### config.mk
export PLATFORM = ihp-sg13g2
export DESIGN_NAME = imem_loader
export DESIGN_NICKNAME = d
export VERILOG_FILES = /design/src/rtl/imem_loader.sv
export SDC_FILE = /design/constraint.sdc
export NUM_CORES = 1
export LEC_CHECK = 0
export ABC_AREA = 1
export BUFFER_PORTS_ARGS = -buffer_cell sg13g2_buf_2
export CAP_MARGIN = 25
export CORE_MARGIN = 25
export CORE_UTILIZATION = 57
export CTS_CLUSTER_SIZE = 4
export DETAILED_ROUTE_END_ITERATION = 8
export MAX_ROUTING_LAYER = Metal4
export PLACE_DENSITY_LB_ADDON = 0.1
export SYNTH_ARGS = -nofsm -noshare
export SYNTH_HDL_FRONTEND = slang
export SYNTH_SLANG_ARGS = --single-unit
### constraint.sdc
create_clock -name clk -period 3.3 [get_ports clk]
set_input_delay 0.495 -clock clk [delete_from_list [all_inputs] [get_ports clk]]
set_output_delay 0.495 -clock clk [all_outputs]
set_load 0.03 [all_outputs]
### src/rtl/imem_loader.sv
// imem_loader: assembles a big-endian byte stream into 32-bit words for the IM write port,
// holding the core (cpu_hold -> rst_pc) while a program is loaded.
//
// Parameters:
//   ADDR_W    IM word-address width (depth = 2**ADDR_W words, ADDR_W <= 16)
//   BASE_ADDR first IM word address written
// Ports:
//   clk, rst_loader (async, active high)
//   start                    one-cycle load request (IDLE/DONE/ERR only)
//   byte_valid/byte_data     byte source, transfer on byte_valid && byte_ready
//   byte_ready               loader accepts a byte
//   im_we/im_waddr/im_wdata  IM write port, one strobe per word
//   cpu_hold                 high while loading (and in ERR)
//   busy, done, ovf, err     status
//   words_written            words committed to the IM this load
// Frame: count N (2 bytes, MSB first), 4N data bytes, then a checksum byte
// when IMEM_LOADER_CHECKSUM_EN is defined (XOR of all header and data bytes).
module imem_loader #(
  parameter int ADDR_W    = 10,
  parameter int BASE_ADDR = 0
) (
  input  logic              clk,
  input  logic              rst_loader,
  input  logic              start,
  input  logic              byte_valid,
  input  logic [7:0]        byte_data,
  output logic              byte_ready,
  output logic              im_we,
  output logic [ADDR_W-1:0] im_waddr,
  output logic [31:0]       im_wdata,
  output logic              cpu_hold,
  output logic              busy,
  output logic              done,
  output logic              ovf,
  output logic              err,
  output logic [ADDR_W:0]   words_written
);

  typedef enum logic [2:0] {
    IDLE,
    HDR_HI,
    HDR_LO,
    DATA,
    CHK,
    FLUSH,
    DONE,
    ERR
  } state_t;

  localparam logic [16:0] DEPTH =
    17'(1) << ADDR_W;
  localparam logic [ADDR_W-1:0] BASE =
    ADDR_W'(BASE_ADDR);

`ifdef IMEM_LOADER_CHECKSUM_EN
  localparam state_t EMPTY_NX = CHK;
  localparam state_t TAIL_NX  = CHK;
`else
  localparam state_t EMPTY_NX = DONE;
  localparam state_t TAIL_NX  = FLUSH;
`endif

  state_t      state;
  state_t      state_nx;
  logic [15:0] hdr;
  logic [15:0] hdr_n;
  logic [15:0] idx;
  logic [1:0]  bcnt;
  logic [23:0] shreg;
  logic        fire;
  logic        go;
  logic        word_done;
  logic        last_byte;
  logic        in_range;

  assign fire = byte_valid && byte_ready;

  assign go = start &&
    (state == IDLE || state == DONE ||
     state == ERR);

  // Full count as it will be after the
  // low header byte is captured.
  assign hdr_n = {hdr[15:8], byte_data};

  assign word_done = (state == DATA) &&
    fire && (bcnt == 2'd3);

  assign last_byte = word_done &&
    (idx == hdr - 16'd1);

  // Words beyond the IM depth are consumed
  // but never written.
  assign in_range = {1'b0, idx} < DEPTH;

`ifdef IMEM_LOADER_CHECKSUM_EN
  logic [7:0] csum;

  always_ff @(posedge clk or posedge rst_loader) begin
    if (rst_loader) begin
      csum <= 8'd0;
    end else if (go) begin
      csum <= 8'd0;
    end else if (fire && state != CHK) begin
      csum <= csum ^ byte_data;
    end
  end

  assign err = (state == ERR);
`else
  assign err = 1'b0;
`endif

  always_ff @(posedge clk or posedge rst_loader) begin
    if (rst_loader) begin
      state <= IDLE;
    end else begin
      state <= state_nx;
    end
  end

  always_comb begin
    state_nx = state;
    case (state)
      IDLE, DONE, ERR: begin
        if (start) state_nx = HDR_HI;
      end
      HDR_HI: begin
        if (fire) state_nx = HDR_LO;
      end
      HDR_LO: begin
        if (fire) begin
          state_nx = (hdr_n == 16'd0) ?
            EMPTY_NX : DATA;
        end
      end
      DATA: begin
        if (last_byte) state_nx = TAIL_NX;
      end
`ifdef IMEM_LOADER_CHECKSUM_EN
      CHK: begin
        if (fire) begin
          state_nx = (byte_data == csum) ?
            FLUSH : ERR;
        end
      end
`endif
      FLUSH: begin
        state_nx = DONE;
      end
      default: begin
        state_nx = IDLE;
      end
    endcase
  end

  always_comb begin
    byte_ready = 1'b0;
    busy       = 1'b0;
    cpu_hold   = 1'b0;
    done       = 1'b0;
    case (state)
      HDR_HI, HDR_LO, DATA, CHK: begin
        byte_ready = 1'b1;
        busy       = 1'b1;
        cpu_hold   = 1'b1;
      end
      FLUSH: begin
        busy     = 1'b1;
        cpu_hold = 1'b1;
      end
      DONE: begin
        done = 1'b1;
      end
      ERR: begin
        cpu_hold = 1'b1;
      end
      default: begin
        byte_ready = 1'b0;
      end
    endcase
  end

  always_ff @(posedge clk or posedge rst_loader) begin
    if (rst_loader) begin
      hdr           <= 16'd0;
      idx           <= 16'd0;
      bcnt          <= 2'd0;
      shreg         <= 24'd0;
      ovf           <= 1'b0;
      words_written <= '0;
      im_we         <= 1'b0;
      im_waddr      <= '0;
      im_wdata      <= 32'd0;
    end else begin
      im_we <= 1'b0;
      if (go) begin
        hdr           <= 16'd0;
        idx           <= 16'd0;
        bcnt          <= 2'd0;
        shreg         <= 24'd0;
        ovf           <= 1'b0;
        words_written <= '0;
      end else if (fire) begin
        case (state)
          HDR_HI: begin
            hdr[15:8] <= byte_data;
          end
          HDR_LO: begin
            hdr[7:0] <= byte_data;
            ovf <= {1'b0, hdr_n} > DEPTH;
          end
          DATA: begin
            shreg <= {shreg[15:0], byte_data};
            bcnt  <= bcnt + 2'd1;
            if (word_done) begin
              idx <= idx + 16'd1;
              if (in_range) begin
                im_we    <= 1'b1;
                im_waddr <= BASE +
                  idx[ADDR_W-1:0];
                im_wdata <= {shreg, byte_data};
                words_written <= words_written +
                  (ADDR_W+1)'(1);
              end
            end
          end
          default: begin
            bcnt <= bcnt;
          end
        endcase
      end
    end
  end

endmodule
# Yosys cells after proc, flatten, opt, wreduce, memory -nomap -nowiden
# Index checks and enable logic that the tools add are counted.
[word_totals]
regBits = 116
input_bits = 12
out_inout_bits = 60
word_cells = 94
[classes]
n_addsub = 4
order_cmp = 2
eq_ne = 13
muxes = 37
n_bitwise = 1
reduce_logical = 26
[op_table]
columns = ["operator", "count"]
rows = [
  ["two-way mux 16 bit", 6],
  ["two-way mux 24 bit", 3],
  ["two-way mux 11 bit", 5],
  ["adder 16 x 1 -> 16 bit, second input constant", 1],
  ["== test 16 bit", 1],
  ["greater-than comparator 16 x 11 -> 1 bit, second input constant", 1],
  ["logical NOT 16 bit", 1],
  ["< comparator 16 x 11 -> 1 bit, second input constant", 1],
  ["two-way mux 8 bit", 2],
  ["subtractor 16 x 1 -> 16 bit, second input constant", 1],
  ["two-way mux 3 bit", 5],
  ["one-hot mux 3 bit (5 select lines)", 1],
  ["== test 3 bit, second input constant", 4],
  ["two-way mux 1 bit", 12],
  ["nonzero test 2 bit", 6],
  ["adder 11 x 1 -> 11 bit, second input constant", 1],
  ["inequality test 2 bit, second input constant", 4],
  ["AND reduction 4 bit", 2],
  ["== test 3 x 2 -> 1 bit, second input constant", 2],
  ["two-way mux 2 bit", 3],
  ["AND reduction 2 bit", 3],
  ["OR reduction 6 bit", 1],
  ["logical AND 1 bit", 5],
  ["AND reduction 5 bit", 1],
  ["10 further kinds", 11],
]

# Logic depth before layout (Yosys ltp)
# Gate-level depths: netlist (run 1).
[logic_depth]
word_depth = 10
ltp_mapped = 17
ltp_nobuf = 17

# Worst setup path after synthesis (run 1)
# OpenSTA, ideal clock, no wires.
[synth_path]
path_kind = "input -> register"
startpoint = "in byte_valid"
endpoint = "reg words_written[7]"
t_arrival_ns = 1.467
t_required_ns = 3.170
setup_slack_ns = 1.703
cell_stages = 12
n_path_buf = 1
cell_sequence = "inv_1 -> nor3_2 -> nand2_1 -> buf_4 -> inv_2 -> and3_2 -> nand2_1 -> nor2_2 -> nand2_2 -> nor3_2 -> nor2_1 -> nor3_1"
[synth_via]
elab_chain_len = 5
elab_cells_between_ends = 6
cone_classes = "reduce/logical (6)"
[synth_lines]
columns = ["element", "line_no", "rtl"]
rows = [
  ["start, declared", "25", "input logic byte_valid,"],
  ["logical AND 1 bit *", "76", "assign fire = byte_valid && byte_ready;"],
  ["logical AND 1 bit", "86", "assign word_done = (state == DATA) &&"],
  ["logical AND 1 bit", "87", "fire && (bcnt == 2'd3);"],
  ["nonzero test 2 bit (no line)", "n/a", ""],
  ["AND reduction 4 bit (no line) *", "n/a", ""],
  ["end signal, assigned", "223", "words_written <= words_written +"],
  ["end, declared", "36", "output logic [ADDR_W:0] words_written"],
]
# Mark *: on every way between the ends. The rest lies on a longest branch, timed or not.
# A chain may end at the register's enable or synchronous reset.

# Final worst setup path (run 1)
[layout_path]
startpoint = "reg state[2]"
endpoint = "reg im_wdata[14]"
[layout_via]
elab_chain_len = 7
elab_cells_between_ends = 17
cone_classes = "eq/ne (6); mux (1); bitwise (1); reduce/logical (9)"
[layout_lines]
columns = ["element", "line_no", "rtl"]
rows = [
  ["start, declared", "63", "state_t state;"],
  ["start signal, assigned", "118", "state <= state_nx;"],
  ["== test 3 x 2 -> 1 bit (tied with other cells)", "86, 162, 205", ""],
  ["OR reduction 4 bit", "162", "case (state)"],
  ["two-way mux 1 bit", "162", ""],
  ["logical AND 1 bit", "76", ""],
  ["logical AND 1 bit", "86", ""],
  ["logical AND 1 bit", "87", ""],
  ["AND reduction 5 bit (no line) *", "n/a", ""],
  ["end signal, assigned", "222", "im_wdata <= {shreg, byte_data};"],
  ["end, declared", "30", "output logic [31:0] im_wdata,"],
]
# Marked as above.

==> flow_metrics.py, run 1 <==
metrics = {
    "hold_path": {
        "hold_path.class": "input pin to flop",
        "whs_path_depth": 3,
        "hold_path.startpoint": "byte_data[6]",
        "hold-path-endpoint": "im_wdata[6]",
    },
    "placed_design": {
        "place.gp.congestion": 0.6420,
        "io_buffers": 70,
        "hpwlAfterDp_um": 13690,
        "placed_area_mm2": 0.01053,
    },
    "power_and_ir_drop": {
        "p_leak_uw": 0.3940,
        "power.density_mw_per_mm2": 365.4,
        "totalPowerFinal_uw": 4186,
        "ir_drop_mv": 4.342,
    },
    "sta": {
        "slew_headroom_pct": 85.10,
        "drv_fanout": 1,
        "tightest_slew_ns": 0.3737,
        "hold_viol_final": 0,
        "rsz0062_at_grt": "false",
        "max_freq_mhz": 508.4,
        "clock-skew-final_ns": 0.009069,
        "fin_setup_tns_ns": 0,
        "fin_crit_sh_pct": 59.61,
        "maxSlewViolCount": 0,
        "hold_ws_ns": 0.2813,
        "finalCriticalPeriod_ns": 1.967,
        "setup_violations": 0,
    },
    "worst_setup_path": {
        "required_ns": 3.60,
        "critPathArrivalTime_ns": 2.26,
        "path_class": "flop to flop",
        "cp_max_fo": 8,
        "cp-start-kind": "flop",
        "rr_endpoint": "im_wdata[14]",
        "ff2ff_setup_slack_ns": 1.33,
        "rr_startpoint": "state[2]",
        "ff2ff_path_depth": 9,
        "end_kind": "flop",
    },
    "die": {
        "fp.dieH_um": 180.8,
        "rows": 34,
        "die_w_um": 180.8,
        "die_area_mm2": 0.03268,
        "initial_core_util_pct": 58.30,
        "pin_count": 72,
        "coreArea_mm2": 0.01672,
        "taps": 0,
    },
    "clock_network": {
        "cts_max_path_buffers": 3,
        "cts_buffers": 49,
        "postCtsHoldBufs": 0,
        "clkLatencyLatePin_ns": 0.42,
        "cts.sinks": 116,
        "htreeDepth": 5,
        "cts_resized": 0,
        "root_buffer": "buf_4",
        "cts_setup_buffers": 0,
        "cts.clk_slew.worst_paths_ns": 0.03,
        "cts_tree": "done",
    },
    "synthesis": {
        "muxShareOfSynthArea_pct": 3.165,
        "yosys_warnings": 1,
        "syn_nets": 599,
        "synthXorXnorAreaFrac_pct": 2.383,
        "ys_seq_area_share_pct": 58.30,
        "syn_area_mm2": 0.009747,
        "netlist_instances": 587,
        "yosysUniqueCellTypes": 28,
        "synthSimpleGateAreaFrac_pct": 23.64,
        "yosys_register_bits": 116,
        "synth_comb_area_leader": "simple AND/OR/NAND/NOR gates",
        "synth_compound_area_share_pct": 7.464,
        "avgSynthCellArea_um2": 16.60,
    },
    "grt": {
        "metal2_usage_pct": 18.50,
        "grt_pass1_vias": 4480,
        "grt_overflow": 0,
        "antenna_found_initial": 0,
        "grt_util_all_layers_pct": 10.35,
        "grt-busiest-layer": "Metal2",
        "use_metal4_pct": 0,
        "grt_pass1_wl_um": 29070,
        "grt_start_max_net_pins": 17,
        "use_metal3_pct": 12.06,
    },
    "route": {
        "wl_um": 18020,
        "firstDrtPassIters": 4,
        "dr_total_vias": 4246,
        "wl_per_cell_um": 24.35,
        "first_iter_violations": 200,
        "drc": 0,
        "ant_nets": 0,
        "vias_per_cell": 5.738,
    },
    "outcome": {
        "failed_checks": "fanout limit",
        "outcome": "finished, violations left",
    },
    "layout": {
        "fill_cells": 809,
        "antenna-diode-count": 0,
        "design_area_mm2": 0.01146,
        "area_growth_pct": 17.54,
        "drive_gt1_share_pct": 20.00,
        "fin_nets": 742,
        "final_util_pct": 68.53,
    },
    "run": {
        "cap_violations": 0,
    },
}
## sequential cells by signal, indices dropped and copies added, names as in the netlist
register,flops
im_wdata,32
shreg,24
hdr,16
idx,16
words_written,11
im_waddr,10
state,3
bcnt,2
im_we,1
ovf,1
## placed cells by master (no fill, tap or decap), drive strengths merged
cell,Yosys,final
and3,2,2
dfrbpq,116,116
xor2,3,3
xnor2,13,13
mux2,17,17
inv,61,73
nor4,4,4
a22oi,1,1
nor2b,5,5
nand3,23,23
nand2,139,139
nor2,56,56
and2,3,3
buf,19,160
nand3b,1,1
nor3,36,36
a21oi,6,6
o21ai,73,73
nand2b,2,2
nand4,6,6
tielo,1,1
## worst max path at each step
| stage | slack [ns] | start | to | depth (start not counted) |
|---|---|---|---|---|
| 6_report | 1.33 | state[2] | im_wdata[14] | 9 |
| 2_1_floorplan | 0.61 | rst_loader | bcnt[0] | 1 |
| 3_5_place_dp | 1.15 | byte_valid | im_wdata[14] | 9 |
| 5_1_grt | 1.12 | state[2] | im_wdata[9] | 9 |
| 4_1_cts | 1.30 | state[2] | im_wdata[14] | 9 |
| 3_3_place_gp | 1.24 | byte_valid | im_wdata[12] | 9 |
## through the flow
step	setup WS [ns]	cells
finish	1.333	740
global route	1.121	740
CTS	1.300	740
detailed placement	1.155	679
global placement	1.244	679
floorplan	0.6084	587
## critical path: stages (launching register included)
cell and delay (ns):
dfrbpq_1 0.23, inv_2 0.06, nand3_1 0.15, nor3_2 0.28, nand2_1 0.27, buf_1 0.17, buf_1 0.15, buf_1 0.15
buf_1 0.20, mux2_1 0.18
## layout make-up
cell class              count  area (um2)  share of cell area (%)
repair buffers            111       932.6                   8.141
clock buffers              49       856.4                   7.475
clock inverters            12       65.32                  0.5702
inverters                  61       339.3                   2.962
multi-input cells         390        3573                   31.18
flip-flops and latches    116        5683                   49.60
tie cells                   1       7.258                 0.06335
## layer usage
metal   routed length (um)  vias to the layer above
Metal1                   -                     2296
Metal2                9666                     1892
Metal3                8039                       58
Metal4                 312                        0
Metal5                   0                        -
## cell usage after synthesis (all sizes together)
master  instances  share of area, %
a21oi           6              0.56
a22oi           1              0.11
and2            3              0.28
and3            2              0.26
buf            19               1.5
dfrbpq        116                58
inv            61               3.5
mux2           17               3.2
nand2         139                11
nand2b          2              0.19
nand3          23               2.1
nand3b          1              0.13
nand4           6              0.67
nor2           56               4.3
nor2b           5              0.50
nor3           36               3.7
nor4            4              0.67
o21ai          73               6.8
tielo           1             0.074
xnor2          13               1.9
xor2            3              0.45
## power breakdown
group	internal, uW	switching (uW)
sequential	2180	115
clock	728	428
combinational	251	483
## cell families after synthesis
logic type      count (synthesis)
buf+inv                        80
other cells                     1
xor+xnor                       16
compound gates                 80
flops                         116
simple gates                  277
mux                            17
Note: power is estimated with default switching activity, not from simulation.
==> inputs of run 2 (changes only) <==
ABC_AREA = 0   (was 1)
CORE_UTILIZATION = 52   (was 57)
clock period = 1.8 ns   (was 3.3 ns; I/O delays follow)
==> run 2 against run 1 <==
Net effect: critical endpoint is now im_waddr[5]; the run still ends with fanout limit unresolved; clock skew up 0.0016 ns; first-iteration DRC count fell by 11%; largest cell class unchanged; synthesized cell count fell by 5.5%.
==> flow_metrics.py, run 2 <==
metrics = {
    "clock_network": {
        "cts.sinks": 116,
        "cts.clk_slew.worst_paths_ns": 0.02,
        "cts_max_path_buffers": 3,
        "postCtsHoldBufs": 0,
        "clkLatencyLatePin_ns": 0.36,
        "cts_buffers": 49,
        "cts_tree": "done",
        "htreeDepth": 5,
        "cts_resized": 0,
        "cts_setup_buffers": 0,
        "root_buffer": "buf_8",
    },
    "sta": {
        "max_freq_mhz": 644.4,
        "drv_fanout": 1,
        "finalCriticalPeriod_ns": 1.552,
        "fin_ws_ns": 0.2482,
        "fin_crit_sh_pct": 86.21,
        "tightest_slew_ns": 0.4121,
        "rsz0062_at_grt": "false",
        "setup_violations": 0,
        "fin_setup_tns_ns": 0,
        "hold_viol_final": 0,
        "slew_headroom_pct": 83.56,
        "clock-skew-final_ns": 0.01063,
        "maxSlewViolCount": 0,
        "hold_ws_ns": 0.1347,
    },
    "die": {
        "rows": 37,
        "fp.dieH_um": 191.4,
        "pin_count": 72,
        "coreArea_mm2": 0.01967,
        "die_area_mm2": 0.03664,
        "die_w_um": 191.4,
        "initial_core_util_pct": 52.87,
        "taps": 0,
    },
    "worst_setup_path": {
        "endpoint": "im_waddr[5]",
        "rr_startpoint": "state[1]",
        "ff2ff_setup_slack_ns": 0.25,
        "startpoint": "state[1]",
        "required_ns": 2.04,
        "path_class": "flop to flop",
        "cp-start-kind": "flop",
        "end_kind": "flop",
        "critPathArrivalTime_ns": 1.79,
        "rr_endpoint": "im_waddr[5]",
        "ff2ff_path_depth": 8,
        "cp_max_fo": 8,
    },
    "grt": {
        "grt_pass1_vias": 4558,
        "grt_overflow": 0,
        "grt_pass1_wl_um": 30360,
        "antenna_found_initial": 0,
        "grt_start_max_net_pins": 17,
        "grt_util_all_layers_pct": 9.974,
    },
    "layout": {
        "layout_common_cells": "dfrbpq_1 (116), nand2_1 (101), buf_2 (74), buf_1 (51), mux2_1 (49)",
        "fill_cells": 954,
        "fin_nets": 703,
        "antenna-diode-count": 0,
        "largest_reg_flops": 32,
        "design_area_mm2": 0.01252,
        "ff_latch_area_mm2": 0.005683,
        "area_growth_pct": 20.41,
        "drive_gt1_share_pct": 19.54,
        "multiInputGateArea_mm2": 0.004110,
        "max_flop_register": "im_wdata",
        "largestRegisters": "im_wdata: 32 flops, shreg: 24 flops",
        "layout_commonest_cell": "dfrbpq_1",
    },
    "synthesis": {
        "yosysTopAreaCell": "dfrbpq_1",
        "yosysUniqueCellTypes": 36,
        "syn_nets": 567,
        "synth.most_common_cell": "dfrbpq_1",
        "netlist_instances": 555,
        "ys_seq_area_share_pct": 54.64,
        "synthTopCellsByArea": "dfrbpq_1 (55%), mux2_1 (8.5%), nand2_1 (7.0%)",
        "syn_area_mm2": 0.01040,
        "yosys_warnings": 1,
        "synth_top_flop_cell": "dfrbpq_1",
        "synth_commonest_cells": "dfrbpq_1 (116), nand2_1 (101), mux2_1 (49)",
        "synth_top_area_share_pct": 54.64,
        "yosys_register_bits": 116,
        "avgSynthCellArea_um2": 18.74,
    },
    "route": {
        "dr_total_vias": 4241,
        "drc": 0,
        "vias_per_cell": 6.050,
        "wl_um": 18990,
        "first_iter_violations": 179,
        "wl_per_cell_um": 27.09,
        "firstDrtPassIters": 5,
        "ant_nets": 0,
    },
    "run": {
        "cap_violations": 0,
    },
    "power_and_ir_drop": {
        "power.density_mw_per_mm2": 921.2,
        "ir_drop_mv": 9.830,
        "p_leak_uw": 0.5413,
    },
    "placed_design": {
        "io_buffers": 70,
        "dp_slack_ns": 0.2570,
        "placed_area_mm2": 0.01095,
        "hpwlAfterDp_um": 14070,
        "place.gp.congestion": 0.6394,
    },
    "outcome": {
        "failed_checks": "fanout limit",
        "outcome": "finished, violations left",
    },
    "hold_path": {
        "hold_path.class": "input pin to flop",
    },
}
## run 2: changes by cell type after synthesis, sizes merged, moves of 9 or more
cell / change
nand2: -37
o21ai: -63
xor2: +21
nor2: -13
nand4: +9
mux2: +32
inv: -52
a21oi: +42
nor3: -25
nand3: -12
buf: +24
## run 2: kinds of logic (layout without fill, tap and decap cells)
family	after synthesis	in the layout	synth area share, %
XOR/XNOR	39	39	5.443
AO/OA/AOI/OAI	65	65	5.984
other	1	1	0.06978
multiplexers	49	49	8.548
flip-flops	116	116	54.64
buffers and inverters	52	198	5.775
AND/OR/NAND/NOR	233	233	19.54
## run 2: how the worst min path moves through the flow
stage	start	end	slack, ns	depth (start not counted)
after floorplan	shreg[16]	shreg[16]	0.28	2
after global placement	shreg[16]	shreg[16]	0.29	2
after detailed placement	shreg[22]	shreg[22]	0.29	2
after CTS	byte_data[1]	shreg[1]	0.11	3
after global routing	byte_data[2]	shreg[2]	0.11	3
final	byte_data[7]	hdr[15]	0.13	3
## run 2: critical path: stages (launching register included)
cell,delay [ns]
dfrbpq_1,0.22
buf_1,0.18
nor2b_2,0.15
nand2b_1,0.15
nor3_2,0.14
buf_8,0.11
buf_2,0.16
buf_1,0.15
mux2_1,0.17
## run 2: layout make-up
| cell class | count | area share (%) |
|---|---|---|
| timing repair buffer | 128 | 8.809 |
| clock buffer | 49 | 12.01 |
| tie | 1 | 0.05795 |
| inverter | 9 | 0.4057 |
| multi-input combinational | 386 | 32.82 |
| sequential | 116 | 45.38 |
| clock inverter | 12 | 0.5216 |
## run 2: through the flow
step           total power [uW]  utilization, %  instances
2_1_floorplan              7247               -        555
3_3_place_gp               7850           55.69        640
4_1_cts                   11600           63.67        701
3_5_place_dp               7915           55.69        640
6_report                  11540           63.67        701
5_1_grt                   12070           63.67        701
## run 2: power by group
| part | switching, uW | internal (uW) |
|---|---|---|
| combinational | 1410 | 1140 |
| clock | 1020 | 2650 |
| sequential | 492 | 4830 |
## run 2: routing by layer
metal   wire length [um]  up-vias  share of wire, %  track usage [%]
Metal1                 -     2246                 -                -
Metal5                 0        -                 0                -
Metal4               427        0               2.2                0
Metal2              9072     1926                48            16.32
Metal3              9486       69                50            12.78
==> inputs of run 3 (changes only) <==
CORE_UTILIZATION = 45   (was 52)
SLEW_MARGIN = 20   (was default)
==> run 3 against run 2 <==
Net effect: the flow still finishes with violations (fanout limit); hold slack worse by 0.0046 ns; global-route usage down 0.83 points; clock skew up 0.021 ns; critical path depth down 2; non-clock buffer count down 2; final cell count down 0.29%; sequential share of layout area down 0.079 points; largest cell class unchanged; highest routed layer unchanged.
==> flow_metrics.py, run 3 (synthesized netlist as in run 2, its figures left out) <==
metrics = {
    "outcome": {
        "outcome": "finished, violations left",
        "failed_checks": "fanout limit",
    },
    "clock_network": {
        "postCtsHoldBufs": 0,
        "root_buffer": "buf_8",
        "cts.sinks": 116,
        "cts_max_path_buffers": 3,
        "cts_buffers": 49,
        "clkLatencyLatePin_ns": 0.38,
        "cts.clk_slew.worst_paths_ns": 0.02,
        "htreeDepth": 5,
        "cts_setup_buffers": 0,
        "cts_resized": 0,
        "cts_tree": "done",
    },
    "placed_design": {
        "placed_area_mm2": 0.01098,
        "hpwlAfterDp_um": 15080,
        "io_buffers": 70,
        "place.gp.congestion": 0.6296,
    },
    "route": {
        "vias_per_cell": 6.100,
        "dr_total_vias": 4264,
        "wl_metal4_um": 172,
        "ant_nets": 0,
        "first_iter_violations": 229,
        "wl_metal3_um": 9701,
        "wl_per_cell_um": 28.35,
        "firstDrtPassIters": 4,
        "wl_um": 19820,
        "drt-metal2-wl_um": 9941,
        "drc": 0,
    },
    "grt": {
        "antenna_found_initial": 0,
        "grt_start_max_net_pins": 17,
        "grt_util_all_layers_pct": 9.141,
        "grt_overflow": 0,
        "grt-busiest-layer": "Metal2",
        "grt_pass1_vias": 4625,
        "metal2_usage_pct": 14.97,
        "use_metal4_pct": 0,
        "use_metal3_pct": 11.74,
        "grt_pass1_wl_um": 31280,
    },
    "power_and_ir_drop": {
        "p_leak_uw": 0.6927,
        "power.density_mw_per_mm2": 921.9,
        "ir_drop_mv": 17.39,
    },
    "sta": {
        "hold_viol_final": 0,
        "hold_ws_ns": 0.1301,
        "slew_headroom_pct": 82.78,
        "max_freq_mhz": 643.0,
        "clock-skew-final_ns": 0.03134,
        "finalCriticalPeriod_ns": 1.555,
        "tightest_slew_ns": 0.4319,
        "setup_violations": 0,
        "rsz0062_at_grt": "false",
        "fin_crit_sh_pct": 86.40,
        "fin_setup_tns_ns": 0,
        "maxSlewViolCount": 0,
        "drv_fanout": 1,
    },
    "layout": {
        "area_growth_pct": 20.62,
        "layout_common_cells": "dfrbpq_1 (116), nand2_1 (101), buf_2 (73), mux2_1 (49), a21oi_1 (48)",
        "largestRegisters": "im_wdata: 32 flops, shreg: 24 flops",
        "design_area_mm2": 0.01254,
        "fin_nets": 701,
        "drive_gt1_share_pct": 20.03,
        "layout_commonest_cell": "dfrbpq_1",
        "max_flop_register": "im_wdata",
        "largest_reg_flops": 32,
        "antenna-diode-count": 0,
    },
    "die": {
        "fp.dieH_um": 202.0,
        "die_w_um": 202.0,
        "pin_count": 72,
        "die_area_mm2": 0.04081,
        "taps": 0,
        "coreArea_mm2": 0.02229,
        "initial_core_util_pct": 46.66,
        "rows": 39,
    },
    "worst_setup_path": {
        "rr_startpoint": "idx[14]",
        "required_ns": 2.05,
        "cp_max_fo": 8,
        "end_kind": "flop",
        "path_class": "flop to flop",
        "cp-start-kind": "flop",
        "critPathArrivalTime_ns": 1.80,
        "ff2ff_path_depth": 6,
        "rr_endpoint": "im_wdata[11]",
        "ff2ff_setup_slack_ns": 0.24,
    },
    "hold_path": {
        "hold-path-endpoint": "hdr[3]",
        "whs_path_depth": 3,
        "hold_path.startpoint": "byte_data[3]",
        "hold_path.class": "input pin to flop",
    },
    "run": {
        "cap_violations": 0,
    },
}
[run 3: changes by cell type in the layout (fill, tap and decap cells not counted), sizes merged]
cell	delta
buf	-2
[run 3: layout make-up]
| type | count | area, um2 |
|---|---|---|
| Fill cell | 1229 | 9745 |
| Sequential cell | 116 | 5683 |
| Multi-Input combinational cell | 386 | 4110 |
| Clock buffer | 49 | 1504 |
| Timing Repair Buffer | 126 | 1125 |
| Clock inverter | 12 | 65.32 |
| Inverter | 9 | 50.80 |
| Tie cell | 1 | 7.258 |
[run 3: power by group]
part,internal [uW],total (uW),switching [uW]
Combinational,1150,2570,1410
Clock,2650,3660,1010
Sequential,4830,5340,512
[run 3: worst max path at each step]
stage | start | to | cells past startpoint
2_1_floorplan | rst_loader | bcnt[0] | 1
3_3_place_gp | byte_valid | im_wdata[24] | 7
3_5_place_dp | byte_valid | im_wdata[12] | 7
4_1_cts | idx[14] | im_wdata[25] | 6
5_1_grt | idx[14] | im_wdata[12] | 6
6_report | idx[14] | im_wdata[11] | 6
[run 3: critical path: stages (launching register included)]
cell and delay [ns]:
dfrbpq_1 0.23, nor4_1 0.18, nand3b_1 0.17, nor3_2 0.35, buf_8 0.19, buf_2 0.13
mux2_1 0.17
[run 3: routing by layer]
metal	part of all wire [%]	up-vias
Metal5	0	-
Metal4	0.87	0
Metal3	49	51
Metal2	50	1966
Metal1	-	2247
[run 3: per-stage QoR]
stage | util (%) | instances | setup slack, ns | total power, uW
floorplan | - | 555 | 0.3053 | 7247
global placement | 49.24 | 638 | 0.2560 | 7894
detailed placement | 49.24 | 638 | 0.1999 | 7962
CTS | 56.28 | 699 | 0.2296 | 11650
global route | 56.28 | 699 | 0.08656 | 12130
finish | 56.28 | 699 | 0.2448 | 11560
